--- config.mk ---
export PLATFORM = ihp-sg13g2
export DESIGN_NAME = phase_gen
export DESIGN_NICKNAME = d
export VERILOG_FILES = /design/src/rtl/phase_gen.sv
export SDC_FILE = /design/constraint.sdc
export NUM_CORES = 1
export LEC_CHECK = 0
export BUFFER_PORTS_ARGS = -buffer_cell sg13g2_buf_1
export CAP_MARGIN = 25
export CELL_PAD_IN_SITES_DETAIL_PLACEMENT = 1
export CELL_PAD_IN_SITES_GLOBAL_PLACEMENT = 1
export CORE_ASPECT_RATIO = 1.1
export CORE_UTILIZATION = 38
export DETAILED_ROUTE_END_ITERATION = 10
export PLACE_DENSITY = 0.73
export SYNTH_ARGS = -nofsm -noshare
export SYNTH_HDL_FRONTEND = slang
export SYNTH_SLANG_ARGS = --single-unit
--- constraint.sdc ---
create_clock -name clk -period 1.41 [get_ports clk]
set_input_delay 0 -clock clk [delete_from_list [all_inputs] [get_ports clk]]
set_output_delay 0 -clock clk [all_outputs]
set_load 0.05 [all_outputs]
--- src/rtl/phase_gen.sv ---
// Multicycle F/R/X/M/W phase sequencer with halt, run and single-step control,
// plus free-running cycle and retired-instruction debug counters.
module phase_gen #(
  parameter int unsigned CNT_W = 32
) (
  input  logic             clk,
  input  logic             rst,
  input  logic             mem_ready,
  input  logic             mem_op,
  input  logic             halt_req,
  input  logic             run,
  input  logic             step,
  output logic [4:0]       phase,
  output logic             halted,
  output logic             phase_adv,
  output logic             retire,
  output logic [CNT_W-1:0] cycle_cnt,
  output logic [CNT_W-1:0] instr_cnt
);

  localparam logic [2:0] StFetch = 3'd0;
  localparam logic [2:0] StRead  = 3'd1;
  localparam logic [2:0] StExec  = 3'd2;
  localparam logic [2:0] StMem   = 3'd3;
  localparam logic [2:0] StWb    = 3'd4;
  localparam logic [2:0] StHalt  = 3'd5;

  logic [2:0]       state_q, state_d;
  logic             halt_pend_q, halt_pend_d;
  logic             step_mode_q, step_mode_d;
  logic [CNT_W-1:0] cycle_cnt_q, cycle_cnt_d;
  logic [CNT_W-1:0] instr_cnt_q, instr_cnt_d;
  logic             enter_halt;
  logic             leave_halt;

  always_comb begin
    state_d = state_q;
    unique case (state_q)
      StFetch: if (mem_ready) state_d = StRead;
      StRead:  state_d = StExec;
      StExec:  state_d = StMem;
      StMem:   if (!mem_op || mem_ready) state_d = StWb;
      // A halt request arriving in W itself still stops at this boundary.
      StWb:    state_d = (halt_pend_q || halt_req || step_mode_q) ? StHalt : StFetch;
      StHalt:  if (run || step) state_d = StFetch;
      default: state_d = StFetch;
    endcase
  end

  assign enter_halt = (state_q == StWb) && (state_d == StHalt);
  assign leave_halt = (state_q == StHalt) && (run || step);

  always_comb begin
    halt_pend_d = halt_pend_q;
    if (enter_halt) begin
      halt_pend_d = 1'b0;
    end else if (halt_req && (state_q != StHalt)) begin
      halt_pend_d = 1'b1;
    end
  end

  // run has priority over step when both are presented in HALT.
  always_comb begin
    step_mode_d = step_mode_q;
    if (leave_halt) step_mode_d = !run;
  end

  always_comb begin
    cycle_cnt_d = cycle_cnt_q;
    instr_cnt_d = instr_cnt_q;
    if (state_q != StHalt) cycle_cnt_d = cycle_cnt_q + 1'b1;
    if (state_q == StWb)   instr_cnt_d = instr_cnt_q + 1'b1;
  end

  always_ff @(posedge clk) begin
    if (rst) begin
      state_q     <= StFetch;
      halt_pend_q <= 1'b0;
      step_mode_q <= 1'b0;
      cycle_cnt_q <= '0;
      instr_cnt_q <= '0;
    end else begin
      state_q     <= state_d;
      halt_pend_q <= halt_pend_d;
      step_mode_q <= step_mode_d;
      cycle_cnt_q <= cycle_cnt_d;
      instr_cnt_q <= instr_cnt_d;
    end
  end

  always_comb begin
    phase = 5'b00000;
    unique case (state_q)
      StFetch: phase = 5'b10000;
      StRead:  phase = 5'b01000;
      StExec:  phase = 5'b00100;
      StMem:   phase = 5'b00010;
      StWb:    phase = 5'b00001;
      default: phase = 5'b00000;
    endcase
  end

  assign halted    = (state_q == StHalt);
  assign retire    = (state_q == StWb);
  assign phase_adv = (state_d != state_q);
  assign cycle_cnt = cycle_cnt_q;
  assign instr_cnt = instr_cnt_q;

endmodule

* Word level (Yosys, flattened, before mapping) *
Index checks and enable logic that the tools add are counted.
W data, S select, Z words.

operators by class
  add/subtract/negate cells = 2
  equality and inequality tests = 8
  muxes and demuxes = 6
  reduce and logical (&&, ||, !) cells = 11

operators by type and width
  operator                 count
  $add A32 B1 Y32 const B  2
  $pmux W5 S5              1
  $pmux W3 S6              1
  $mux W3                  4
  $eq A3 B3 Y1 const B     3
  $eq A3 B2 Y1 const B     2
  $logic_or A1 B1 Y1       4
  $eq A3 B1 Y1 const B     1
  $logic_and A1 B1 Y1      3
  $logic_not A3 Y1         1
  $ne A3 B3 Y1             1
  $ne A3 B3 Y1 const B     1
  $logic_not A1 Y1         2
  $reduce_or A2 Y1         1

storage, ports and cells
  flip-flop bits (word level) = 69
  output and inout port bits = 72
  word-level logic and storage cells = 32

* Longest topological paths before layout *
Gate-level depths: netlist of the first run.

  word-level depth = 7
  mapped depth = 8
  depth with buffers taken out = 5

* Worst setup path after synthesis of the first run *
Ideal clock, no wire load.

  kind = register to register
  start = register instr_cnt_q[13], in the netlist instr_cnt[13]
  end = register instr_cnt_q[30], in the netlist instr_cnt[30]
  library setup time = 126 ps
  arrival = 1,347 ps
  required time = 1,284 ps
  slack = -63 ps
  cell stages (with the launch flop) = 8
  buffers on the path = 2
  cells stage by stage = dfrbpq_1 > and4_2 > nand3_1 > or4_1 > buf_4 > buf_8 > or3_1 > a21oi_1

on the way
  cells in the longest elaborated chain, start to end = 1

ends and longest elaborated chain
  item                    RTL line  text
  start, declared         32        logic [CNT_W-1:0] instr_cnt_q, instr_cnt_d;
  start signal, assigned  87        instr_cnt_q <= instr_cnt_d;
  $add A32 B1 Y32         72        if (state_q == StWb) instr_cnt_d = instr_cnt_q + 1'b1;

No other way between the ends.
A chain may end at the register's enable or synchronous reset.

* Worst setup path after layout of the first run *
  start = register instr_cnt_q[13], in the netlist instr_cnt[13]
  end = register instr_cnt_q[26], in the netlist instr_cnt[26]

Same word-level chain as after synthesis.

==> flow_summary_export.csv, run 1 <==
group,metric,value,unit
outcome,outcome,"complete, but fails checks",
outcome,violations,"fanout limit",
clock_network,cts_tree,"done",
yosys,ys_seq_elements,69,
drt,detail_route.wirelength,13.3,mm
setup_path,cpMaxStageDelayCell,"or4_1",
yosys,synth-compound-area-share,4.92,%
drt,vias_per_cell,5.22,
setup_path,path_buf_inv,1,
drt,antenna_left,0,
drt,drtIter0Drc,103,
global_route,track_usage,6.84,%
sta,grt_setup_unrepaired,"true",
drt,detail_route.drc_violations,0,
finish,share_of_the_core_filled_with_cells,51.1,%
sta,clock_skew,0.00703,ns
placed_design,finalWeightedCongestion,0.514,
placed_design,placement.cell_area,7740,µm²
sta,hold_violations,0,
pwr,vdd.ir_drop.worst,7.67,mV
drt,route.layer.metal2.wl,7.47,mm
placed_design,place.detailed.instances,559,
floorplan,floorplan.initialDensity,39.5,%
floorplan,floorplan.core_area,16400,µm²
run,maxCapViolCount,0,
finish,area_growth,29.3,%
global_route,grt_overflow,0,
drt,post_detailed_route_wirelength_per_cell,22.1,µm
setup_path,crit_path_max_incr_delay,0.25,ns
floorplan,tap-cell-count,0,
clock_network,later_pin_clock_latency_in_the_skew_report,0.33,ns
clock_network,numCtsBuffers,17,
drt,metal4_wirelength,112,µm
floorplan,die-width,160,µm
hold_path,timing.hold.worst.class,"in2reg",
finish,num_antenna_cells,0,
drt,vias,3140,
clock_network,clockRootBuffer,"buf_4",
clock_network,cts-root-to-sink-buffers,2,
floorplan,core.rowCount,35,
clock_network,cts_max_level,4,
sta,fmaxAchievable,0.761,GHz
yosys,syn-instance-count,385,
sta,worst_pin_slew,0.236,ns
pwr,power_leakage,471,nW
yosys,synth.distinct_cells,28,
floorplan,i_o_pins,79,
sta,fanout_violations,1,
placed_design,dpl.hpwl,10.5,mm
setup_path,crit_path_cell_trace,"and4_2 > nand3_1 > or4_1 > buf_2 > or3_1 > a21oi_1",
sta,setup_violations,0,
pwr,p_per_cell_area,516,nW/µm²
setup_path,crit_arrival,1.52,ns
yosys,synth_comb_area_leader,"simple AND/OR/NAND/NOR gates",
setup_path,crit_path_start_kind,"flop",
finish,layout.cells.non_filler,601,
sta,drv_slew,0,
floorplan,design.die.area,27500,µm²
placed_design,buffer_ports.inserted,78,
yosys,simple_logic_cell_fraction_of_the_synthesized_area,28.0,%
setup_path,crit_path_end_kind,"flop",
yosys,post_synth.cell_area_avg,16.9,µm²
global_route,first_global_vias,3432,
sta,fin_crit_sh,93.3,%
finish,ff_latch_area,3400,µm²
yosys,synth.cell_area,6490,µm²
floorplan,chipHeight,172,µm
yosys,ys_seq_area_share,52.1,%
finish,final_design_area_no_fill,8400,µm²
setup_path,critPathMaxFanout,8,
setup_path,timing_worst_setup_path_type,"reg2reg",
drt,wl_metal3,5.68,mm
yosys,muxShareOfSynthArea,0,%
global_route,grt_antenna_before_repair,0,
sta,setup_total_negative_slack,0,ns
global_route,grt_pass1_wl,21.6,mm
setup_path,critPathRequiredTime,1.61,ns
yosys,synth_xor_xnor_area_share,11.0,%
global_route,largest_net_degree_at_the_start_of_global_routing,17,
finish,final_layout_size_suffix_gt1_share,6.16,%
clock_network,clock-sinks,69,
drt,detailedRoute.firstPassIterationCount,4,
setup_path,critical_path.top_delay_family,"simple AND/OR/NAND/NOR gates",
clock_network,worst_setup_hold_path_clk_slew,0.03,ns
finish,multi_input_comb_area,2870,µm²
finish,finish.net_count,595,
yosys,yosysWarnings,1,
finish,n_fill_cell,1189,
sta,slew-limit-headroom,90.6,%
sta,timing.final.crit_period,1.31,ns
==> cell usage after synthesis <==
library cell  count  area share (%)
and2_1            8             1.1
tiehi             1            0.11
xnor2_1          37             8.3
nor2b_1           1            0.14
nor3_1           13             1.8
o21ai_1          15             2.1
buf_8             1            0.36
and3_1            5            0.98
nand2b_1          5            0.70
inv_1            15             1.3
a22oi_1           1            0.17
nand4_1          16             2.7
nor2_1           63             7.0
nand3_1          14             2.0
and4_2            1            0.25
buf_1            15             1.7
buf_4             1            0.22
a21oi_1          19             2.7
nand2_1          23             2.6
dfrbpq_1         69              52
nand3b_1          2            0.39
or2_1             4            0.56
nor4_1           17             2.8
or4_1             1            0.22
xor2_1           12             2.7
or3_1            14             2.7
and4_1            9             2.0
buf_2             3            0.42
==> worst paths after layout <==
| check | startpoint | endpoint | slack [ns] | cells past startpoint |
|---|---|---|---|---|
| worst max-delay path | instr_cnt[13] | instr_cnt[26] | 0.1 | 6 |
| worst min-delay path | run | state_q[2] | 0.04 | 5 |
| worst max register to register | instr_cnt[13] | instr_cnt[26] | 0.1 | 6 |
| worst min register to register | halt_pend_q | halt_pend_q | 0.29 | 2 |
==> flip-flops by register name (all words and copies together), names as in the netlist <==
| signal | flops |
|---|---|
| cycle_cnt | 32 |
| instr_cnt | 32 |
| state_q | 3 |
| halt_pend_q | 1 |
| step_mode_q | 1 |
==> logic make-up after synthesis <==
family                 Yosys count
AO/OA/AOI/OAI                   35
XOR/XNOR                        49
buffers and inverters           35
flip-flops                      69
other                            1
AND/OR/NAND/NOR                196
==> timing repair <==
| action | CTS | global route |
|---|---|---|
| pin swaps | 2 | 2 |
| hold endpoints to repair | 6 | 0 |
| resized for setup | 2 | 11 |
| setup buffers | 2 | 2 |
| hold buffers | 6 | 0 |
| endpoints found under the setup margin | 1 | 14 |
==> area by class of cell <==
type	instances	share of cell area, %
Multi-Input combinational cell	280	34.2
Inverter	15	0.972
Clock inverter	11	0.713
Clock buffer	21	5.01
Sequential cell	69	40.5
Timing Repair Buffer	136	12.7
Tie cell	69	5.96
==> worst min-delay path: cells and delay by family <==
kind / cells / cell delay, ns
buf+inv: 2 / 0.16
compound gates: 2 / 0.12
simple gates: 1 / 0.04
==> power by group <==
group          switching (mW)  internal [mW]
sequential            0.00987           2.67
clock                   0.573          0.909
combinational           0.122         0.0517
==> cells in the final DEF, fill, tap and decap left out <==
cell type and instances:
o21ai_1 15, xor2_1 12, nand3b_1 2, or3_1 13, nand3_1 14, and4_1 9
buf_1 128, buf_2 5, nand4_1 16, or3_2 1, nor4_1 16, a21oi_1 18
and3_1 5, or4_1 1, nand2b_1 5, nand2_1 23, nor2b_1 1, nor2_1 63
and4_2 1, dfrbpq_1 59, buf_4 1, xnor2_1 37, or2_1 4, dfrbpq_2 10
dlygate4sd3_1 6, nor4_2 1, and2_1 8, a22oi_1 1, a21oi_2 1, inv_1 26
tiehi 69, buf_8 17, nor3_1 13
==> metal layers <==
layer / GRT usage (%) / vias to the layer above / part of all wire [%]
Metal2: 18.0 / 1385 / 56
Metal5: 0 / - / 0
Metal1: - / 1732 / -
Metal3: 10.4 / 23 / 43
Metal4: 0 / 0 / 0.84
==> stage by stage <==
stage	hold WS, ns	setup WS [ns]	power [mW]
global route	0.0652	-0.0126	4.48
detailed placement	0.217	0.0546	2.86
global placement	0.196	0.108	2.86
finish	0.0384	0.0951	4.33
floorplan	0.117	0.00278	2.81
CTS	0.0305	0.0269	4.37
Note: power is estimated with default switching activity, not from simulation.
==> inputs of run 2 (changes only) <==
- CTS_CLUSTER_DIAMETER: unset -> 30
- SETUP_SLACK_MARGIN: unset -> 0.2
==> run 2 against run 1 <==
Compared with the run above: the run still ends with fanout limit unresolved; worst hold slack got worse by 0.032 ns; design area up 6.6%; clock power hardly changed; first-iteration DRC count increased by 1.9%; global-route usage increased by 0.62 points; combinational power increased by 6%; sequential share of layout area decreased by 1.9 points; final cell count rose by 3.3%; non-clock buffer count rose by 21; critical path type unchanged; largest power group unchanged.
==> flow_summary_export.csv, run 2 (same netlist as run 1, synthesis figures left out) <==
group,metric,value,unit
setup_path,crit_arrival,1.46,ns
finish,num_antenna_cells,0,
setup_path,crit_path_start_kind,"flop",
finish,final_layout_size_suffix_gt1_share,18.8,%
pwr,fin_total_pwr,4.36,mW
finish,layout.cells.most_common,"buf_1",
placed_design,post-place-ws,0.0105,ns
setup_path,critPathMaxFanout,8,
global_route,grt_antenna_before_repair,0,
placed_design,dpl.hpwl,10.9,mm
sta,hold_slack,0.00642,ns
drt,antenna_left,0,
clock_network,cts-root-to-sink-buffers,2,
pwr,seq_power_share,61.6,%
finish,ff_latch_area,3450,µm²
placed_design,placement.cell_area,7800,µm²
floorplan,tap-cell-count,0,
floorplan,design.die.area,27500,µm²
floorplan,floorplan.core_area,16400,µm²
global_route,largest_net_degree_at_the_start_of_global_routing,17,
sta,setup_violations,0,
drt,vias,3310,
floorplan,die-width,160,µm
drt,detail_route.drc_violations,0,
sta,fmaxAchievable,0.796,GHz
outcome,outcome,"complete, but fails checks",
sta,drv_slew,0,
outcome,violations,"fanout limit",
finish,area_growth,37.8,%
drt,wl_metal3,5.85,mm
pwr,vdd.ir_drop.worst,7.17,mV
floorplan,core.rowCount,35,
global_route,grt_pass1_wl,23.3,mm
finish,n_fill_cell,1156,
clock_network,clockRootBuffer,"buf_4",
pwr,clock_power_share,34.1,%
finish,multi_input_comb_area,3120,µm²
floorplan,i_o_pins,79,
setup_path,critPathRequiredTime,1.62,ns
clock_network,cts_max_level,4,
sta,setup_total_negative_slack,0,ns
pwr,pwr-share-comb,4.2,%
floorplan,chipHeight,172,µm
finish,finish.net_count,616,
drt,post_detailed_route_wirelength_per_cell,24.3,µm
clock_network,numCtsBuffers,17,
finish,final_design_area_no_fill,8950,µm²
pwr,internal-power,3.63,mW
sta,timing.final.crit_period,1.26,ns
clock_network,cts_tree,"done",
sta,hold_violations,0,
sta,fanout_violations,1,
global_route,track_usage,7.46,%
sta,timing.final.ws_setup,0.154,ns
sta,grt_setup_unrepaired,"true",
pwr,p_per_cell_area,487,nW/µm²
sta,clock_skew,0.00454,ns
sta,fin_crit_sh,89.1,%
clock_network,clock-sinks,69,
global_route,grt_overflow,0,
run,maxCapViolCount,0,
placed_design,finalWeightedCongestion,0.541,
sta,worst_pin_slew,0.251,ns
drt,drtIter0Drc,105,
drt,route.layer.metal2.wl,9.00,mm
setup_path,crit_path_end_kind,"flop",
setup_path,timing_worst_setup_path_type,"reg2reg",
finish,layout_common_cells,"132 x buf_1, 69 x tiehi, 62 x nor2_1",
clock_network,later_pin_clock_latency_in_the_skew_report,0.33,ns
drt,vias_per_cell,5.33,
clock_network,worst_setup_hold_path_clk_slew,0.04,ns
sta,slew-limit-headroom,90.0,%
pwr,power.switching_fraction,16.7,%
pwr,power_leakage,442,nW
floorplan,floorplan.initialDensity,39.5,%
placed_design,buffer_ports.inserted,78,
pwr,total_switching_power,0.728,mW
global_route,first_global_vias,3494,
hold_path,timing.hold.worst.class,"in2reg",
drt,detailedRoute.firstPassIterationCount,5,
drt,metal4_wirelength,228,µm
drt,detail_route.wirelength,15.1,mm
==> run 2: cell type report <==
cell class | instances | share of cell area [%]
Clock buffer | 20 | 4.62
Tie cell | 69 | 5.60
Clock inverter | 11 | 0.669
Inverter | 15 | 0.973
Timing Repair Buffer | 157 | 14.7
Sequential cell | 69 | 38.6
Multi-Input combinational cell | 280 | 34.8
==> run 2: stage by stage <==
stage                     utilization, %  cells
after global routing                54.4    621
after floorplan                        -    453
after detailed placement            47.4    552
final                               54.4    621
after global placement              47.4    552
after CTS                           53.1    605
==> run 2: worst paths after layout <==
check | end | start | depth (start not counted) | slack [ns]
setup / recovery | instr_cnt[30] | instr_cnt[11] | 6 | 0.15
hold / removal | instr_cnt[9] | rst | 3 | 0.006
setup reg to reg | instr_cnt[30] | instr_cnt[11] | 6 | 0.15
hold reg to reg | step_mode_q | step_mode_q | 2 | 0.29
==> run 2: timing repair <==
action,4_1_cts,5_1_grt
cloned,0,0
endpoints found under the hold margin,4,1
pin swaps,15,33
endpoints found under the setup margin,39,51
gates resized for setup,39,25
setup buffers,17,16
hold buffers,5,1
==> run 2: worst max-delay path: stages (launching register included) <==
cell,delay (ns)
dfrbpq_2,0.21
and2_2,0.13
nand4_1,0.16
or4_1,0.31
buf_8,0.12
or3_1,0.14
a21oi_2,0.07
==> run 2: routing by layer <==
layer | vias to the layer above | share of wire [%] | global-route usage (%)
Metal1 | 1765 | - | -
Metal5 | - | 0 | 0
Metal3 | 26 | 39 | 10.2
Metal4 | 0 | 1.5 | 0.170
Metal2 | 1519 | 60 | 21.0
==> run 2: power by group through the flow <==
stage	combinational (mW)	clock, mW	sequential (mW)
after global placement	0.156	0	2.71
final	0.185	1.49	2.69
after global routing	0.203	1.62	2.68
after detailed placement	0.159	0	2.71
after CTS	0.176	1.53	2.68
after floorplan	0.0980	0	2.72
==> inputs of run 3 (changes only) <==
- PLACE_DENSITY: 0.73 -> 0.76
- clock period: 1.41 -> 1 ns (I/O delays scaled with it)
==> run 3 against run 2 <==
Compared with the run above: register-to-register slack worse by 0.58 ns; design area grew 30%; critical path type unchanged; fmax is 12% lower; the flow finishes with violations (fanout limit, setup timing).
==> flow_summary_export.csv, run 3 (same netlist as run 1, synthesis figures left out) <==
group,metric,value,unit
sta,slew-limit-headroom,90.2,%
setup_path,crit_path_start_kind,"flop",
clock_network,clockRootBuffer,"buf_4",
sta,worst_pin_slew,0.245,ns
drt,vias_per_cell,5.79,
setup_path,reg2reg_slack,-0.43,ns
setup_path,critPathRequiredTime,1.22,ns
outcome,outcome,"complete, but fails checks",
pwr,vdd.ir_drop.worst,11.9,mV
floorplan,i_o_pins,79,
drt,post_detailed_route_wirelength_per_cell,32.6,µm
sta,setup_violations,75,
floorplan,core.rowCount,35,
sta,fmaxAchievable,0.699,GHz
finish,final_layout_size_suffix_gt1_share,41.4,%
setup_path,timing_worst_setup_path_type,"reg2reg",
pwr,pwr-share-comb,6.6,%
floorplan,floorplan.initialDensity,39.5,%
clock_network,worst_setup_hold_path_clk_slew,0.04,ns
drt,detail_route.drc_violations,0,
setup_path,crit_arrival,1.65,ns
sta,fanout_violations,1,
pwr,power.switching_fraction,18.4,%
drt,detail_route.wirelength,23.8,mm
sta,grt_setup_unrepaired,"true",
clock_network,numCtsBuffers,17,
floorplan,design.die.area,27500,µm²
drt,vias,4229,
global_route,first_global_vias,4151,
global_route,grt_antenna_before_repair,0,
finish,layout.cells.most_common,"buf_8",
sta,fin_crit_sh,143,%
setup_path,reg2reg_depth,8,
finish,ff_latch_area,3450,µm²
drt,antenna_left,0,
hold_path,timing.hold.worst.class,"in2reg",
pwr,fin_total_pwr,6.38,mW
placed_design,dpl.hpwl,11.9,mm
pwr,power_leakage,334,nW
floorplan,tap-cell-count,0,
pwr,internal-power,5.21,mW
setup_path,critPathCapture,"instr_cnt[25]",
global_route,largest_net_degree_at_the_start_of_global_routing,17,
sta,timing.final.ws_setup,-0.430,ns
sta,timing.final.crit_period,1.43,ns
sta,clock_skew,0.00927,ns
floorplan,die-width,160,µm
drt,drtIter0Drc,229,
finish,finish.net_count,725,
clock_network,cts_max_level,4,
clock_network,later_pin_clock_latency_in_the_skew_report,0.35,ns
finish,area_growth,79.4,%
global_route,grt_pass1_wl,30.4,mm
pwr,p_per_cell_area,548,nW/µm²
floorplan,floorplan.core_area,16400,µm²
pwr,total_switching_power,1.17,mW
clock_network,clock-sinks,69,
global_route,track_usage,9.85,%
sta,hold_violations,0,
pwr,clock_power_share,34.2,%
sta,drv_slew,0,
setup_path,critPathMaxFanout,5,
global_route,grt_overflow,0,
clock_network,cts_tree,"done",
drt,detailedRoute.firstPassIterationCount,5,
setup_path,crit_path_end_kind,"flop",
floorplan,chipHeight,172,µm
setup_path,cp-startpoint,"state_q[2]",
pwr,seq_power_share,59.2,%
finish,share_of_the_core_filled_with_cells,70.8,%
placed_design,finalWeightedCongestion,0.505,
finish,num_antenna_cells,0,
sta,setup_total_negative_slack,-18.58,ns
run,maxCapViolCount,0,
setup_path,crit-reg2reg-capture,"instr_cnt[25]",
finish,n_fill_cell,1007,
finish,multi_input_comb_area,3230,µm²
setup_path,timing.rr.start,"state_q[2]",
placed_design,buffer_ports.inserted,78,
outcome,violations,"fanout limit, setup timing",
finish,layout_common_cells,"101 x buf_8, 80 x buf_2, 78 x buf_1",
clock_network,cts-root-to-sink-buffers,2,
==> run 3: changes by cell type in the layout (fill, tap and decap cells not counted), sizes merged <==
cell  change
buf     +109
==> run 3: area by class of cell <==
cell class                 instances  area share [%]
timing repair buffer             266            33.5
clock buffer                      20            3.55
tie                               69            4.30
clock inverter                    11           0.514
inverter                          15           0.748
multi-input combinational        280            27.7
sequential                        69            29.6
==> run 3: metrics by stage <==
step                std cells  setup slack [ns]  hold slack, ns  instance area [µm²]
global route              730            -0.507           0.141                11700
finish                    730            -0.430           0.116                11700
detailed placement        632            -0.347           0.213                 8600
global placement          632            -0.240           0.200                 8600
CTS                       713            -0.260          0.0414                10600
floorplan                 453            -0.343           0.117                 7320
==> run 3: how the worst min path moves through the flow <==
| stage | depth (start not counted) | to | slack, ns | startpoint |
|---|---|---|---|---|
| 3_5_place_dp | 3 | step_mode_q | 0.21 | step |
| 2_1_floorplan | 2 | step_mode_q | 0.12 | step |
| 3_3_place_gp | 3 | step_mode_q | 0.20 | step |
| 4_1_cts | 5 | state_q[0] | 0.04 | mem_op |
| 6_report | 3 | cycle_cnt[29] | 0.12 | rst |
| 5_1_grt | 5 | state_q[0] | 0.14 | mem_op |
==> run 3: critical path, cell delays in order (launching register included) <==
cell and delay [ns]:
dfrbpq_2 0.20, buf_1 0.11, and2_1 0.10, nand4_1 0.16, or4_1 0.33, buf_2 0.12, buf_1 0.08, o21ai_1 0.11
a21oi_1 0.09
==> run 3: repair_timing <==
action | in CTS | in global routing
endpoints found under the hold margin | 4 | 0
hold buffers | 5 | 0
pin swaps | 32 | 43
setup endpoints to repair | 133 | 131
resized for setup | 216 | 154
setup buffers | 45 | 17
==> run 3: metal layers <==
layer	routed length [µm]	track usage, %	part of all wire, %
Metal5	0	0	0
Metal3	8360	12.8	35
Metal2	14100	28.6	59
Metal4	1300	0.256	5.5
==> run 3: power groups by stage <==
stage | registers [mW] | logic, mW | clock network (mW)
after detailed placement | 3.82 | 0.259 | 0
final | 3.78 | 0.418 | 2.18
after CTS | 3.78 | 0.341 | 2.15
after global routing | 3.78 | 0.443 | 2.32
after floorplan | 3.84 | 0.147 | 0
after global placement | 3.82 | 0.252 | 0
